The PDK used here is ASAP7 with modified .lib files: the timing, capacitance and power values were changed, while the .lef, .gds and wire RC files are unchanged. All results below are for the modified .lib, and differ from what the original PDK gives.

<file path="src/rtl/rr_arbiter4.sv">
// Round-robin arbiter for four requesters sharing one datapath unit.
// Registered one-hot grant with encoded index and hold-limit release.
module rr_arbiter4 #(
  parameter int HOLD_MAX = 8,
  parameter int CNTW     = 4
) (
  input  logic       clk,
  input  logic       rst_n,
  input  logic [3:0] req,
  input  logic       done,
  output logic [3:0] grant,
  output logic [1:0] grant_id,
  output logic       grant_valid,
  output logic       timeout
);

  typedef enum logic {
    IDLE = 1'b0,
    BUSY = 1'b1
  } state_t;

  localparam logic [CNTW-1:0] HOLD_LAST =
    CNTW'(HOLD_MAX == 0 ? 0 : HOLD_MAX - 1);
  localparam bit HOLD_EN = (HOLD_MAX != 0);

  state_t          state, state_d;
  logic [1:0]      ptr, ptr_d;
  logic [CNTW-1:0] hold_cnt, hold_cnt_d;
  logic [3:0]      grant_d;
  logic [1:0]      grant_id_d;
  logic            timeout_d;
  logic [1:0]      sel;
  logic            found;

  // Scan requests starting at ptr, wrapping mod 4; first hit wins.
  always_comb begin
    sel   = 2'd0;
    found = 1'b0;
    for (int i = 0; i < 4; i++) begin
      if (!found && req[ptr + 2'(i)]) begin
        sel   = ptr + 2'(i);
        found = 1'b1;
      end
    end
  end

  // Next-state and registered-output values for IDLE/BUSY.
  always_comb begin
    state_d    = state;
    ptr_d      = ptr;
    hold_cnt_d = hold_cnt;
    grant_d    = grant;
    grant_id_d = grant_id;
    timeout_d  = 1'b0;
    unique case (state)
      IDLE: begin
        if (found) begin
          grant_d    = 4'b0001 << sel;
          grant_id_d = sel;
          hold_cnt_d = '0;
          state_d    = BUSY;
        end
      end
      BUSY: begin
        if (done || !req[grant_id]) begin
          grant_d = 4'b0000;
          ptr_d   = grant_id + 2'd1;
          state_d = IDLE;
        end else if (HOLD_EN && hold_cnt == HOLD_LAST) begin
          grant_d   = 4'b0000;
          ptr_d     = grant_id + 2'd1;
          timeout_d = 1'b1;
          state_d   = IDLE;
        end else begin
          hold_cnt_d = hold_cnt + 1'b1;
        end
      end
      default: state_d = IDLE;
    endcase
  end

  // State and output registers with synchronous active-low reset.
  always_ff @(posedge clk) begin
    if (!rst_n) begin
      state    <= IDLE;
      ptr      <= 2'd0;
      hold_cnt <= '0;
      grant    <= 4'b0000;
      grant_id <= 2'd0;
      timeout  <= 1'b0;
    end else begin
      state    <= state_d;
      ptr      <= ptr_d;
      hold_cnt <= hold_cnt_d;
      grant    <= grant_d;
      grant_id <= grant_id_d;
      timeout  <= timeout_d;
    end
  end

  assign grant_valid = |grant;

endmodule

</file>
<file path="config.mk">
export PLATFORM = asap7
export DESIGN_NAME = rr_arbiter4
export DESIGN_NICKNAME = d
export VERILOG_FILES = /design/src/rtl/rr_arbiter4.sv
export SDC_FILE = /design/constraint.sdc
export NUM_CORES = 1
export LEC_CHECK = 0
export ABC_CLOCK_PERIOD_IN_PS = 210
export BC_NLDM_LIB_FILES = /design/modified/asap7sc7p5t_AO_RVT_FF_nldm_211120.lib /design/modified/asap7sc7p5t_INVBUF_RVT_FF_nldm_220122.lib /design/modified/asap7sc7p5t_OA_RVT_FF_nldm_211120.lib /design/modified/asap7sc7p5t_SIMPLE_RVT_FF_nldm_211120.lib /design/modified/asap7sc7p5t_SEQ_RVT_FF_nldm_220123.lib
export BUFFER_PORTS_ARGS = -buffer_cell BUFx2_ASAP7_75t_R
export CAP_MARGIN = 40
export CORE_ASPECT_RATIO = 1.5
export CORE_MARGIN = 2
export CORE_UTILIZATION = 45
export CORNER = BC
export CTS_BUF_LIST = BUFx16f_ASAP7_75t_R
export DETAILED_ROUTE_END_ITERATION = 8
export GPL_ROUTABILITY_DRIVEN = 0
export GPL_TIMING_DRIVEN = 0
export PLACE_DENSITY = 0.67
export SLEW_MARGIN = 10
export SYNTH_ARGS = -nofsm -noshare
export SYNTH_HDL_FRONTEND = slang
export SYNTH_SLANG_ARGS = --single-unit
</file>
<file path="constraint.sdc">
# times in ps, capacitances in fF
create_clock -name clk -period 210 [get_ports clk]
set_clock_uncertainty 10 [all_clocks]
set_input_delay 52.5 -clock clk [delete_from_list [all_inputs] [get_ports clk]]
set_output_delay 52.5 -clock clk [all_outputs]
set_load 5 [all_outputs]
</file>
<file path="asap7_excerpts/config.mk">
# From asap7/config.mk (excerpt)
# A value set with ?= is a default, which the design's own settings replace.
export DONT_USE_CELLS          = *x1p*_ASAP7* *xp*_ASAP7*
export DONT_USE_CELLS          += SDF* ICG*
export PLACE_DENSITY ?= 0.60
export MIN_ROUTING_LAYER       ?= M2
export MIN_CLK_ROUTING_LAYER   ?= M4
export MAX_ROUTING_LAYER       ?= M7
</file>
<file path="asap7_excerpts/tech.lef">
# From asap7/lef/asap7_tech_1x_201209.lef (excerpt)
LAYER M2
  TYPE ROUTING ;
  DIRECTION HORIZONTAL ;
  WIDTH 0.018 ;
  PITCH 0.045 0.036 ;
END M2
LAYER M3
  TYPE ROUTING ;
  DIRECTION VERTICAL ;
  PITCH 0.036 ;
  WIDTH 0.018 ;
END M3
LAYER M4
  TYPE ROUTING ;
  DIRECTION HORIZONTAL ;
  PITCH 0.048 ;
  WIDTH 0.024 ;
END M4
LAYER M5
  TYPE ROUTING ;
  DIRECTION VERTICAL ;
  PITCH 0.048 ;
  WIDTH 0.024 ;
END M5
LAYER M6
  TYPE ROUTING ;
  DIRECTION HORIZONTAL ;
  PITCH 0.064 ;
  WIDTH 0.032 ;
END M6
LAYER M7
  TYPE ROUTING ;
  DIRECTION VERTICAL ;
  PITCH 0.064 ;
  WIDTH 0.032 ;
  TYPE ROUTING ;
  DIRECTION VERTICAL ;
END M7
# From asap7/lef/asap7sc7p5t_28_R_1x_220121a.lef (excerpt)
SITE asap7sc7p5t
  CLASS CORE ;
  SIZE 0.054 BY 0.270 ;
END asap7sc7p5t
</file>
<file path="asap7_excerpts/setRC.tcl">
# From asap7/setRC.tcl (excerpt)
# kohm/um and fF/um, for estimates until the routed wires are extracted.
set_layer_rc -layer M2 -resistance 4.62311E-02 -capacitance 1.84542E-01
set_layer_rc -layer M3 -resistance 3.63251E-02 -capacitance 1.53955E-01
set_layer_rc -layer M4 -resistance 2.03083E-02 -capacitance 1.89434E-01
set_layer_rc -layer M5 -resistance 1.93005E-02 -capacitance 1.71593E-01
set_layer_rc -layer M6 -resistance 1.18619E-02 -capacitance 1.76146E-01
set_layer_rc -layer M7 -resistance 1.25311E-02 -capacitance 1.47030E-01
set_wire_rc -signal -resistance 3.23151E-02 -capacitance 1.73323E-01
set_wire_rc -clock -resistance 5.13971E-02 -capacitance 1.44549E-01
</file>
<file path="asap7_excerpts/modified/cells.lib">
/* modified .lib (not the original values) */
/* An excerpt, not the whole library; the values are the modified ones that the flow read. It holds,
   for a selection of cell families, the type with the most instances after synthesis of run 1. It
   also covers part of the worst setup path after layout of run 1. Some of that path's arcs have
   their delay table, with only the index points near the path's slews and loads. Further tables are
   examples, with their first few index points only. All files have the units and conditions of the
   first. Everything else is left out. */
/* /design/modified/asap7sc7p5t_AO_RVT_FF_nldm_211120.lib (modified) */
library (asap7sc7p5t_AO_RVT_FF_nldm_211120) {
  delay_model : table_lookup;
  capacitive_load_unit (1,ff);
  leakage_power_unit : "1pW";
  time_unit : "1ps";
  voltage_unit : "1V";
  input_threshold_pct_fall : 50;
  input_threshold_pct_rise : 50;
  nom_voltage : 0.77;
  output_threshold_pct_fall : 50;
  output_threshold_pct_rise : 50;
  slew_lower_threshold_pct_fall : 10;
  slew_lower_threshold_pct_rise : 10;
  slew_upper_threshold_pct_fall : 90;
  slew_upper_threshold_pct_rise : 90;
  lu_table_template (delay_template_7x7_x1) {
    variable_1 : input_net_transition;
    variable_2 : total_output_net_capacitance;
  }
  cell (AO21x1_ASAP7_75t_R) {
    area : 0.08748;
    leakage_power () {
      value : 35.2665;
    }
    pin (Y) {
      direction : output;
      function : "(A1 * A2) + (B)";
      timing () {
        related_pin : "A1";
        timing_sense : positive_unate;
        timing_type : combinational;
        cell_rise (delay_template_7x7_x1) {
          index_1 ("5, 10, 20");
          index_2 ("0.72, 1.44");
          values ( \
            "12.9208, 15.3044", \
            "13.8408, 16.2283", \
            "15.364, 17.7952" \
          );
        }
      }
    }
    pin (A1) {
      direction : input;
      capacitance : 0.682009;
    }
    pin (A2) {
      direction : input;
      capacitance : 0.69759;
    }
    pin (B) {
      direction : input;
      capacitance : 0.697909;
    }
  }
}
/* /design/modified/asap7sc7p5t_INVBUF_RVT_FF_nldm_220122.lib (modified) */
library (asap7sc7p5t_INVBUF_RVT_FF_nldm_211120) {
  lu_table_template (delay_template_7x7_x1) {
    variable_1 : input_net_transition;
    variable_2 : total_output_net_capacitance;
  }
  power_lut_template (power_template_7x7_x1) {
    variable_1 : input_transition_time;
    variable_2 : total_output_net_capacitance;
  }
  cell (BUFx2_ASAP7_75t_R) {
    area : 0.0729;
    pin (Y) {
      direction : output;
      function : "A";
      timing () {
        related_pin : "A";
        timing_sense : positive_unate;
        timing_type : combinational;
        cell_rise (delay_template_7x7_x1) {
          index_1 ("10, 20");
          index_2 ("2.88, 5.76");
          values ( \
            "21.0192, 26.1897", \
            "24.4443, 29.6017" \
          );
        }
      }
    }
    pin (A) {
      direction : input;
      capacitance : 0.669369;
    }
  }
  cell (BUFx6f_ASAP7_75t_R) {
    area : 0.1458;
    leakage_power () {
      value : 143.512;
    }
    pin (Y) {
      direction : output;
      function : "A";
    }
    pin (A) {
      direction : input;
      capacitance : 1.54647;
    }
  }
  cell (INVx1_ASAP7_75t_R) {
    area : 0.04374;
    leakage_power () {
      value : 13.3726;
    }
    pin (Y) {
      direction : output;
      function : "!A";
      timing () {
        related_pin : "A";
        timing_sense : negative_unate;
        timing_type : combinational;
        cell_rise (delay_template_7x7_x1) {
          index_1 ("10, 20, 40");
          index_2 ("2.88, 5.76");
          values ( \
            "9.44115, 15.1409", \
            "12.0557, 17.7584", \
            "16.0805, 22.9565" \
          );
        }
      }
      internal_power () {
        related_pin : "A";
        rise_power (power_template_7x7_x1) {
          index_1 ("5, 10");
          index_2 ("0.72, 1.44, 2.88");
          values ( \
            "0.129575, 0.13345, 0.13663", \
            "0.124758, 0.12709, 0.129451" \
          );
        }
      }
    }
    pin (A) {
      direction : input;
      capacitance : 0.608507;
    }
  }
}
/* /design/modified/asap7sc7p5t_OA_RVT_FF_nldm_211120.lib (modified) */
library (asap7sc7p5t_OA_RVT_FF_nldm_211120) {
  lu_table_template (delay_template_7x7_x1) {
    variable_1 : input_net_transition;
    variable_2 : total_output_net_capacitance;
  }
  power_lut_template (power_template_7x7_x1) {
    variable_1 : input_transition_time;
    variable_2 : total_output_net_capacitance;
  }
  cell (OA211x2_ASAP7_75t_R) {
    area : 0.11664;
    leakage_power () {
      value : 54.935;
    }
    pin (Y) {
      direction : output;
      function : "(A1 * B * C) + (A2 * B * C)";
      timing () {
        related_pin : "A1";
        timing_sense : positive_unate;
        timing_type : combinational;
        cell_rise (delay_template_7x7_x1) {
          index_1 ("5, 10");
          index_2 ("1.44, 2.88, 5.76");
          values ( \
            "14.5193, 16.6826, 20.2557", \
            "15.584, 17.6756, 21.2659" \
          );
        }
      }
      internal_power () {
        related_pin : "C";
        when : "(!A1 * A2 * B)";
        rise_power (power_template_7x7_x1) {
          index_1 ("5, 10, 20");
          index_2 ("1.44, 2.88, 5.76");
          values ( \
            "0.162054, 0.16629, 0.17281", \
            "0.160551, 0.164644, 0.171221", \
            "0.158685, 0.162143, 0.16416" \
          );
        }
      }
    }
    pin (A1) {
      direction : input;
      capacitance : 0.497873;
    }
    pin (A2) {
      direction : input;
      capacitance : 0.524785;
    }
    pin (B) {
      direction : input;
      capacitance : 0.402056;
    }
    pin (C) {
      direction : input;
      capacitance : 0.41148;
    }
  }
}
/* /design/modified/asap7sc7p5t_SIMPLE_RVT_FF_nldm_211120.lib (modified) */
library (asap7sc7p5t_SIMPLE_RVT_FF_nldm_250407) {
  lu_table_template (delay_template_7x7) {
    variable_1 : input_net_transition;
    variable_2 : total_output_net_capacitance;
  }
  cell (AND2x2_ASAP7_75t_R) {
    area : 0.08748;
    cell_leakage_power : 45.6947;
    leakage_power () {
      value : 45.6947;
    }
    pin (Y) {
      direction : output;
      function : "(A * B)";
      timing () {
        related_pin : "A";
        timing_sense : positive_unate;
        timing_type : combinational;
        cell_rise (delay_template_7x7) {
          index_1 ("5, 10, 20");
          index_2 ("1.44, 2.88");
          values ( \
            "13.487, 15.7964", \
            "14.3872, 16.6944", \
            "15.9938, 18.3132" \
          );
        }
      }
    }
    pin (A) {
      direction : input;
      capacitance : 0.678632;
    }
    pin (B) {
      direction : input;
      capacitance : 0.692413;
    }
  }
  cell (NAND2x1_ASAP7_75t_R) {
    area : 0.08748;
    cell_leakage_power : 29.9393;
    leakage_power () {
      value : 29.9393;
    }
    pin (Y) {
      direction : output;
      function : "(!A) + (!B)";
      timing () {
        related_pin : "A";
        timing_sense : negative_unate;
        timing_type : combinational;
        cell_rise (delay_template_7x7) {
          index_1 ("5, 10");
          index_2 ("0.72, 1.44, 2.88");
          values ( \
            "7.44474, 9.36691, 13.1033", \
            "9.01822, 10.9519, 14.7137" \
          );
        }
      }
    }
    pin (A) {
      direction : input;
      capacitance : 1.06819;
    }
    pin (B) {
      direction : input;
      capacitance : 1.06974;
    }
  }
  cell (NOR2x1_ASAP7_75t_R) {
    area : 0.08748;
    cell_leakage_power : 16.0555;
    leakage_power () {
      value : 16.0555;
    }
    pin (Y) {
      direction : output;
      function : "(!A * !B)";
      timing () {
        related_pin : "A";
        timing_sense : negative_unate;
        timing_type : combinational;
        cell_rise (delay_template_7x7) {
          index_1 ("5, 10");
          index_2 ("0.72, 1.44, 2.88");
          values ( \
            "4.94239, 6.31843, 9.00979", \
            "5.83015, 7.25011, 9.95494" \
          );
        }
      }
    }
    pin (A) {
      direction : input;
      capacitance : 1.40538;
    }
    pin (B) {
      direction : input;
      capacitance : 1.42441;
    }
  }
  cell (OR4x1_ASAP7_75t_R) {
    area : 0.10206;
    cell_leakage_power : 34.828;
    leakage_power () {
      value : 34.828;
    }
    pin (Y) {
      direction : output;
      function : "(A) + (B) + (C) + (D)";
      timing () {
        related_pin : "A";
        timing_sense : positive_unate;
        timing_type : combinational;
        cell_rise (delay_template_7x7) {
          index_1 ("5, 10");
          index_2 ("0.72, 1.44, 2.88");
          values ( \
            "8.86081, 10.6903, 14.1214", \
            "10.1269, 11.9586, 15.3997" \
          );
        }
      }
    }
    pin (A) {
      direction : input;
      capacitance : 0.670069;
    }
    pin (B) {
      direction : input;
      capacitance : 0.625918;
    }
    pin (C) {
      direction : input;
      capacitance : 0.624581;
    }
    pin (D) {
      direction : input;
      capacitance : 0.643052;
    }
  }
}
/* /design/modified/asap7sc7p5t_SEQ_RVT_FF_nldm_220123.lib (modified) */
library (asap7sc7p5t_SEQ_RVT_FF_nldm_220123) {
  lu_table_template (delay_template_7x7) {
    variable_1 : input_net_transition;
    variable_2 : total_output_net_capacitance;
  }
  power_lut_template (passive_power_template_7x1) {
    variable_1 : input_transition_time;
  }
  cell (DFFHQNx1_ASAP7_75t_R) {
    area : 0.2916;
    leakage_power () {
      value : 70.8281;
    }
    pin (QN) {
      direction : output;
      function : "IQN";
      timing () {
        related_pin : "CLK";
        timing_sense : non_unate;
        timing_type : rising_edge;
        cell_fall (delay_template_7x7) {
          index_1 ("5, 10, 20");
          index_2 ("2.88, 5.76");
          values ( \
            "32.8367, 39.8361", \
            "34.0451, 41.0437", \
            "36.1859, 43.1868" \
          );
        }
      }
    }
    pin (CLK) {
      direction : input;
      capacitance : 0.568991;
      internal_power () {
        when : "(!D * !QN)";
        fall_power (passive_power_template_7x1) {
          index_1 ("5, 10, 20");
          values ( \
            "0.562052, 0.557515, 0.553478" \
          );
        }
      }
    }
    pin (D) {
      direction : input;
      capacitance : 0.677272;
    }
    ff (IQN,IQNN) {
      clocked_on : "CLK";
      next_state : "!D";
    }
  }
}
</file>
Results with the modified .lib:
# Use of the excerpt's cells after synthesis of run 1
[synth_cells_by_type]
columns = ["cell_type", "n", "area_um2"]
rows = [
  ["INVx1", 19, 0.831],
  ["DFFHQNx1", 14, 4.082],
  ["AND2x2", 8, 0.700],
  ["AO21x1", 8, 0.700],
  ["OA211x2", 7, 0.816],
  ["NAND2x1", 6, 0.525],
  ["NOR2x1", 4, 0.350],
  ["BUFx6f", 2, 0.292],
  ["OR4x1", 2, 0.204],
  ["BUFx2", 2, 0.146],
  ["types not in the excerpt (15)", 25, 2.945],
  ["all cells", 97, 11.591],
]

# Cell delays on the worst setup path of the routed design of run 1
# With extracted wires. A load is pins plus wire; the timer also models wire resistance, so a delay can differ from the table's value at that load.
[layout_path_start]
path_kind = "flip-flop to output port"
launch_clock_arrival_ps = 36.0
[layout_path_arcs]
columns = ["cell_type", "arc", "edge_in_out", "wire_delay_in_ps", "input_transition_ps", "output_load_fF", "cell_delay_ps"]
rows = [
  ["DFFHQNx1", "CLK->QN", "rise->fall", 0.0, 9.0, 4.99, 38.8],
  ["INVx1", "A->Y", "fall->rise", 0.1, 28.7, 2.90, 13.8],
  ["BUFx2", "A->Y", "rise->rise", 0.1, 17.9, 5.18, 27.5],
]
[layout_path_end]
t_arrival_ps = 117.0
required_time_ps = 147.5
slack_ps = 30.5

Results with the modified .lib:
==> reports/results.txt, run 1 <==
switching portion of total power - 0.3477
FILL cells - 144
gr ovfl total - 0
Pwr Density - 20,200 nW/um^2
worst relative slew slack - 0.8836
clock latency on the worst-skew pair - 36 ps
WP data arrival - 117 ps
vias in the first global route - 868
Die Wd - 8.143 microns
Final min period - 179.5 ps
final setup vio count - 0
Routed WL per cell - 1.447 microns
post-synthesis sequential area ratio - 0.3522
FP Rows - 22
Peak supply drop - 7.364 mV
HP Class - reg2reg
adder-cell area share of the yosys netlist - 0
crit path launch - grant_id[0]
die area - 83.18 sq um
pre-CTS WS - 2.279 ps
Reg clk slew, reported paths - 9 ps
synthesized area - 11.59 sq um
crit-path max cell delay - 39 ps
fraction of layout cells with a size suffix above 1 - 0.4174
Synth area leader - DFFHQNx1
post-cts sizing count - 0
count leader, synth - INVx1
XOR/XNOR share of the synthesized area - 0
Internal - 196.5 uW
first-pass GRT wire length - 394 microns
via count - 888
Placeable Area - 24.06 sq um
Reg-to-Reg End - hold_cnt[3]
fin crit share - 0.8548
Slowest cell on crit path - DFFHQNx1
RSZ-0062 raised after global routing - no
Worst setup EP type - output port
simple-gate share of the synthesized area - 0.2503
Netlist cell types - 25
Critical Path RT - 148 ps
detailed placement HPWL - 180.7 microns
Clk pwr share - 0.439
Final ANT Viol Nets - 0
CTS Buf Count - 3
CP Class - reg2out
total track usage - 0.03608
CTS sink cnt - 14
top cell type's share of synthesized area - 0.3522
compound-cell area share of the yosys netlist - 0.2830
critical-path cell list - INVx1 > BUFx2
Seq pwr share - 0.312
Port Buffer Count - 14
Final Max Slew Viols - 0
final hold violations - 0
CP Max Fanout - 5
syn nets - 104
Setup crit start kind - flop
combinational family with the most area after synthesis - compound AO/OA/AOI/OAI gates
starting density of the core - 0.4818
CP endpoint - grant_id[0]
register bit total from synthesis - 14
status - completed
largest net degree at the start of global routing - 11
Setup TNS - 0 ps
Reg2Reg Setup Slack - 33 ps
setup ws final - 30.49 ps
Switch Pwr - 104.8 uW
hold buffers post-CTS - 0
clock tree buffer depth - 2
DRT Wirelength - 230 microns
combinational power share - 0.249
number of remaining DRC errors - 0
worst-margin pin slew - 37.24 ps
n_diodes - 0
post-CTS setup buffers - 0
Syn Inst Count - 97
fraction of registers with async set/reset - 0
number of H-tree levels - 1
Chip Height - 10.22 microns
Final #Nets - 123
DR pass1 iterations - 2
yosys warns - 1
Vias per Instance - 5.585
CTS tree - done
leakage power - 4.364 nW
Post-synth top cells - INVx1, DFFHQNx1, AND2x2, AO21x1, OA211x2
ys flop type - DFFHQNx1
Synth Area per Inst - 0.1195 sq um
DR iter-0 viols - 23
RR Startpoint - grant_id[1]
Synth area leaders - DFFHQNx1, INVx1, OA211x2
Layout area overhead - 28.68%
num ports - 15
root buffer cell - BUFx16f
Worst Reg-to-Reg Cells - 6
Fmax - 5571 MHz
number of max-cap violations - 0
==> placed cells by master, fill, tap and decap left out <==
cell / count
INVx2: 2
AOI211x1: 1
NAND2x1: 6
BUFx16f: 3
AO221x2: 1
BUFx2: 16
AND4x2: 3
OR3x1: 1
AO21x1: 8
AO211x2: 1
OA211x2: 7
AND2x2: 8
DFFHQNx1: 14
OA22x2: 1
AO32x1: 4
OR4x1: 2
OA21x2: 2
NOR2x1: 4
AND4x1: 1
OR2x4: 1
AND3x1: 4
OR5x1: 1
AO22x2: 1
AOI21x1: 2
INVx1: 19
BUFx6f: 2
==> metrics by stage <==
step           instances    util  instance area (sq um)  power (mW)  hold WS [ps]
2_1_floorplan         97       -                  11.59      0.1559         24.29
3_3_place_gp         155  0.5776                  13.89      0.1706         26.04
3_5_place_dp         155  0.5776                  13.89      0.1711         26.87
4_1_cts              159  0.6200                  14.92      0.3025         27.17
5_1_grt              159  0.6200                  14.92      0.3099         30.06
6_report             159  0.6200                  14.92      0.3013         27.67
==> how the worst min path moves through the flow <==
stage	to	start	depth (start not counted)	slack, ps
2_1_floorplan	hold_cnt[3]	hold_cnt[3]	2	24
5_1_grt	hold_cnt[3]	hold_cnt[3]	2	30
3_3_place_gp	hold_cnt[3]	hold_cnt[3]	2	26
4_1_cts	hold_cnt[3]	hold_cnt[3]	2	27
6_report	hold_cnt[3]	hold_cnt[3]	2	28
3_5_place_dp	hold_cnt[3]	hold_cnt[3]	2	27
==> flip-flops by register name (all words and copies together), names as in the netlist <==
signal    cells
grant         4
hold_cnt      4
grant_id      2
ptr           2
state         1
timeout       1
==> kinds of logic (layout without fill, tap and decap cells) <==
group | Yosys count | count (layout)
AOI/OAI and AO/OA | 28 | 28
buffers and inverters | 24 | 42
and+or+nand+nor | 31 | 31
DFF | 14 | 14
==> power by group through the flow <==
stage | sequential [mW] | combinational (mW) | clock (mW)
after CTS | 0.0941 | 0.0756 | 0.133
final | 0.0940 | 0.0749 | 0.132
after global routing | 0.0947 | 0.0788 | 0.136
after floorplan | 0.0951 | 0.0607 | 0
after detailed placement | 0.0960 | 0.0752 | 0
after global placement | 0.0957 | 0.0749 | 0
==> metal layers <==
metal  GRT usage  wire length [microns]  vias to the layer above
M7             0                      0                        -
M6             0                      0                        0
M5       0.01410                     11                        0
M4       0.01266                     14                       12
M3       0.07744                    121                       35
M2       0.06986                     83                      470
M1             -                      -                      371
==> worst max-delay path: cells and delay by family (launching register included) <==
family / cells / cell delay [ps]
buffers and inverters: 2 / 41
flip-flops: 1 / 39
==> layout make-up <==
class / count / area [sq um] / area share
Inverter: 20 / 0.8894 / 0.05963
Clock inverter: 1 / 0.05832 / 0.003910
Multi-Input combinational cell: 59 / 6.182 / 0.4145
Sequential cell: 14 / 4.082 / 0.2737
Buffer: 4 / 0.4374 / 0.02933
Clock buffer: 3 / 0.9623 / 0.06452
Timing Repair Buffer: 14 / 1.021 / 0.06843
Tap cell: 44 / 1.283 / 0.08602
(Power assumes the default switching activity.)
==> run 2: changes to the inputs <==
--- a/config.mk
+++ b/config.mk
@@ -9,7 +9,7 @@
 export BC_NLDM_LIB_FILES = /design/modified/asap7sc7p5t_AO_RVT_FF_nldm_211120.lib /design/modified/asap7sc7p5t_INVBUF_RVT_FF_nldm_220122.lib /design/modified/asap7sc7p5t_OA_RVT_FF_nldm_211120.lib /design/modified/asap7sc7p5t_SIMPLE_RVT_FF_nldm_211120.lib /design/modified/asap7sc7p5t_SEQ_RVT_FF_nldm_220123.lib
 export BUFFER_PORTS_ARGS = -buffer_cell BUFx2_ASAP7_75t_R
 export CAP_MARGIN = 40
-export CORE_ASPECT_RATIO = 1.5
+export CORE_ASPECT_RATIO = 1.25
 export CORE_MARGIN = 2
 export CORE_UTILIZATION = 45
 export CORNER = BC
Results with the modified .lib:
==> reports/results.txt, run 2 (synthesized netlist as in run 1, its figures left out) <==
vias in the first global route - 883
DR iter-0 viols - 27
num ports - 15
WL M4 - 15 microns
RSZ-0062 raised after global routing - no
via count - 868
wire length on M2 - 85 microns
Die Wd - 8.539 microns
crit-path max cell delay - 39 ps
CTS tree - done
Reg2Reg Setup Slack - 33 ps
Vias per Instance - 5.600
final setup vio count - 0
worst hold stages - 2
final hold slack - 25.96 ps
Switch Pwr - 104.0 uW
Final #Nets - 123
Reg-to-Reg End - hold_cnt[3]
Chip Height - 9.674 microns
root buffer cell - BUFx16f
WP data arrival - 118 ps
post-cts sizing count - 0
fin crit share - 0.8580
gr ovfl total - 0
Reg clk slew, reported paths - 9 ps
first-pass GRT wire length - 355 microns
HP Class - reg2reg
setup ws final - 29.83 ps
Peak supply drop - 7.983 mV
status - completed
post-CTS setup buffers - 0
Placeable Area - 24.20 sq um
largest registers - grant: 4 flops, hold_cnt: 4 flops
Setup crit start kind - flop
Port Buffer Count - 14
switching portion of total power - 0.3462
number of H-tree levels - 1
FP Rows - 20
design area - 14.80 sq um
Layout area overhead - 27.67%
total power - 300.5 uW
Slowest cell on crit path - DFFHQNx1
worst-margin pin slew - 36.05 ps
Routed WL per cell - 1.394 microns
pre-CTS WS - 2.072 ps
number of max-cap violations - 0
fraction of layout cells with a size suffix above 1 - 0.4174
routed wl M3 - 106 microns
starting density of the core - 0.4789
Final ANT Viol Nets - 0
DR pass1 iterations - 2
hold buffers post-CTS - 0
CTS Buf Count - 3
hold_sp - hold_cnt[3]
final hold violations - 0
detailed placement HPWL - 173.8 microns
clock tree buffer depth - 2
Internal - 196.5 uW
Final min period - 180.2 ps
combinational power share - 0.247
DRT Wirelength - 216 microns
Crit path max-delay family - buffers and inverters
Critical Path RT - 148 ps
Endpoint, Worst Hold - hold_cnt[3]
CP Class - reg2out
number of remaining DRC errors - 0
Pwr Density - 20,310 nW/um^2
Setup TNS - 0 ps
Final Max Slew Viols - 0
most frequent cells in the layout - INVx1, BUFx2, DFFHQNx1, AND2x2, AO21x1
Worst setup EP type - output port
Clk pwr share - 0.440
most common cell after layout, fill and taps aside - INVx1
CTS sink cnt - 14
CP Max Fanout - 5
critical-path cell list - INVx1 > BUFx2
sum of buffers and inverters on the critical path - 2
Seq pwr share - 0.313
FILL cells - 133
Post-Place Cell Area - 13.78 sq um
n_diodes - 0
clock latency on the worst-skew pair - 36 ps
RR Startpoint - grant_id[1]
largest net degree at the start of global routing - 11
Worst Reg-to-Reg Cells - 6
Fmax - 5550 MHz
worst relative slew slack - 0.8873
leakage power - 4.364 nW
die area - 82.61 sq um
total track usage - 0.03358
[run 2: cell counts in the layout (fill, tap and decap cells not counted)]
No cell type changed its count.
[run 2: layer usage]
metal,vias up,global-route usage,share of wire
M1,371,-,-
M2,457,0.06278,0.39
M3,27,0.07113,0.49
M4,13,0.01436,0.069
M5,0,0.01434,0.042
M6,0,0,0
M7,-,0,0
[run 2: worst min-delay path: stages (launching register included)]
cell	delay, ps
DFFHQNx1	29
INVx1	5
AND4x2	11
[run 2: power by group through the flow]
stage          clock, mW  sequential, mW  combinational [mW]
2_1_floorplan          0          0.0951              0.0607
3_3_place_gp           0          0.0957              0.0747
3_5_place_dp           0          0.0960              0.0749
4_1_cts            0.133          0.0940              0.0752
5_1_grt            0.136          0.0945              0.0780
6_report           0.132          0.0940              0.0743
[run 2: how the worst max path moves through the flow]
stage	slack (ps)	to	from	cells after the start
after floorplan	30	hold_cnt[3]	req[1]	6
after global placement	2	hold_cnt[3]	req[1]	7
after detailed placement	2	hold_cnt[3]	req[1]	7
after CTS	29	grant_id[0]	grant_id[0]	2
after global routing	28	grant_id[0]	grant_id[0]	2
final	30	grant_id[0]	grant_id[0]	2
[run 2: stage by stage]
stage / std cells / utilization
after global placement: 151 / 0.5693
after CTS: 155 / 0.6114
after global routing: 155 / 0.6114
after detailed placement: 151 / 0.5693
final: 155 / 0.6114
after floorplan: 97 / -
[run 2: layout make-up]
cell class	instances	area (sq um)	area share
well taps	40	1.166	0.07882
plain buffers	4	0.4374	0.02956
repair buffers	14	1.021	0.06897
multi-input cells	59	6.182	0.4177
clock buffers	3	0.9623	0.06502
inverters	20	0.8894	0.06010
flip-flops and latches	14	4.082	0.2759
clock inverters	1	0.05832	0.003941
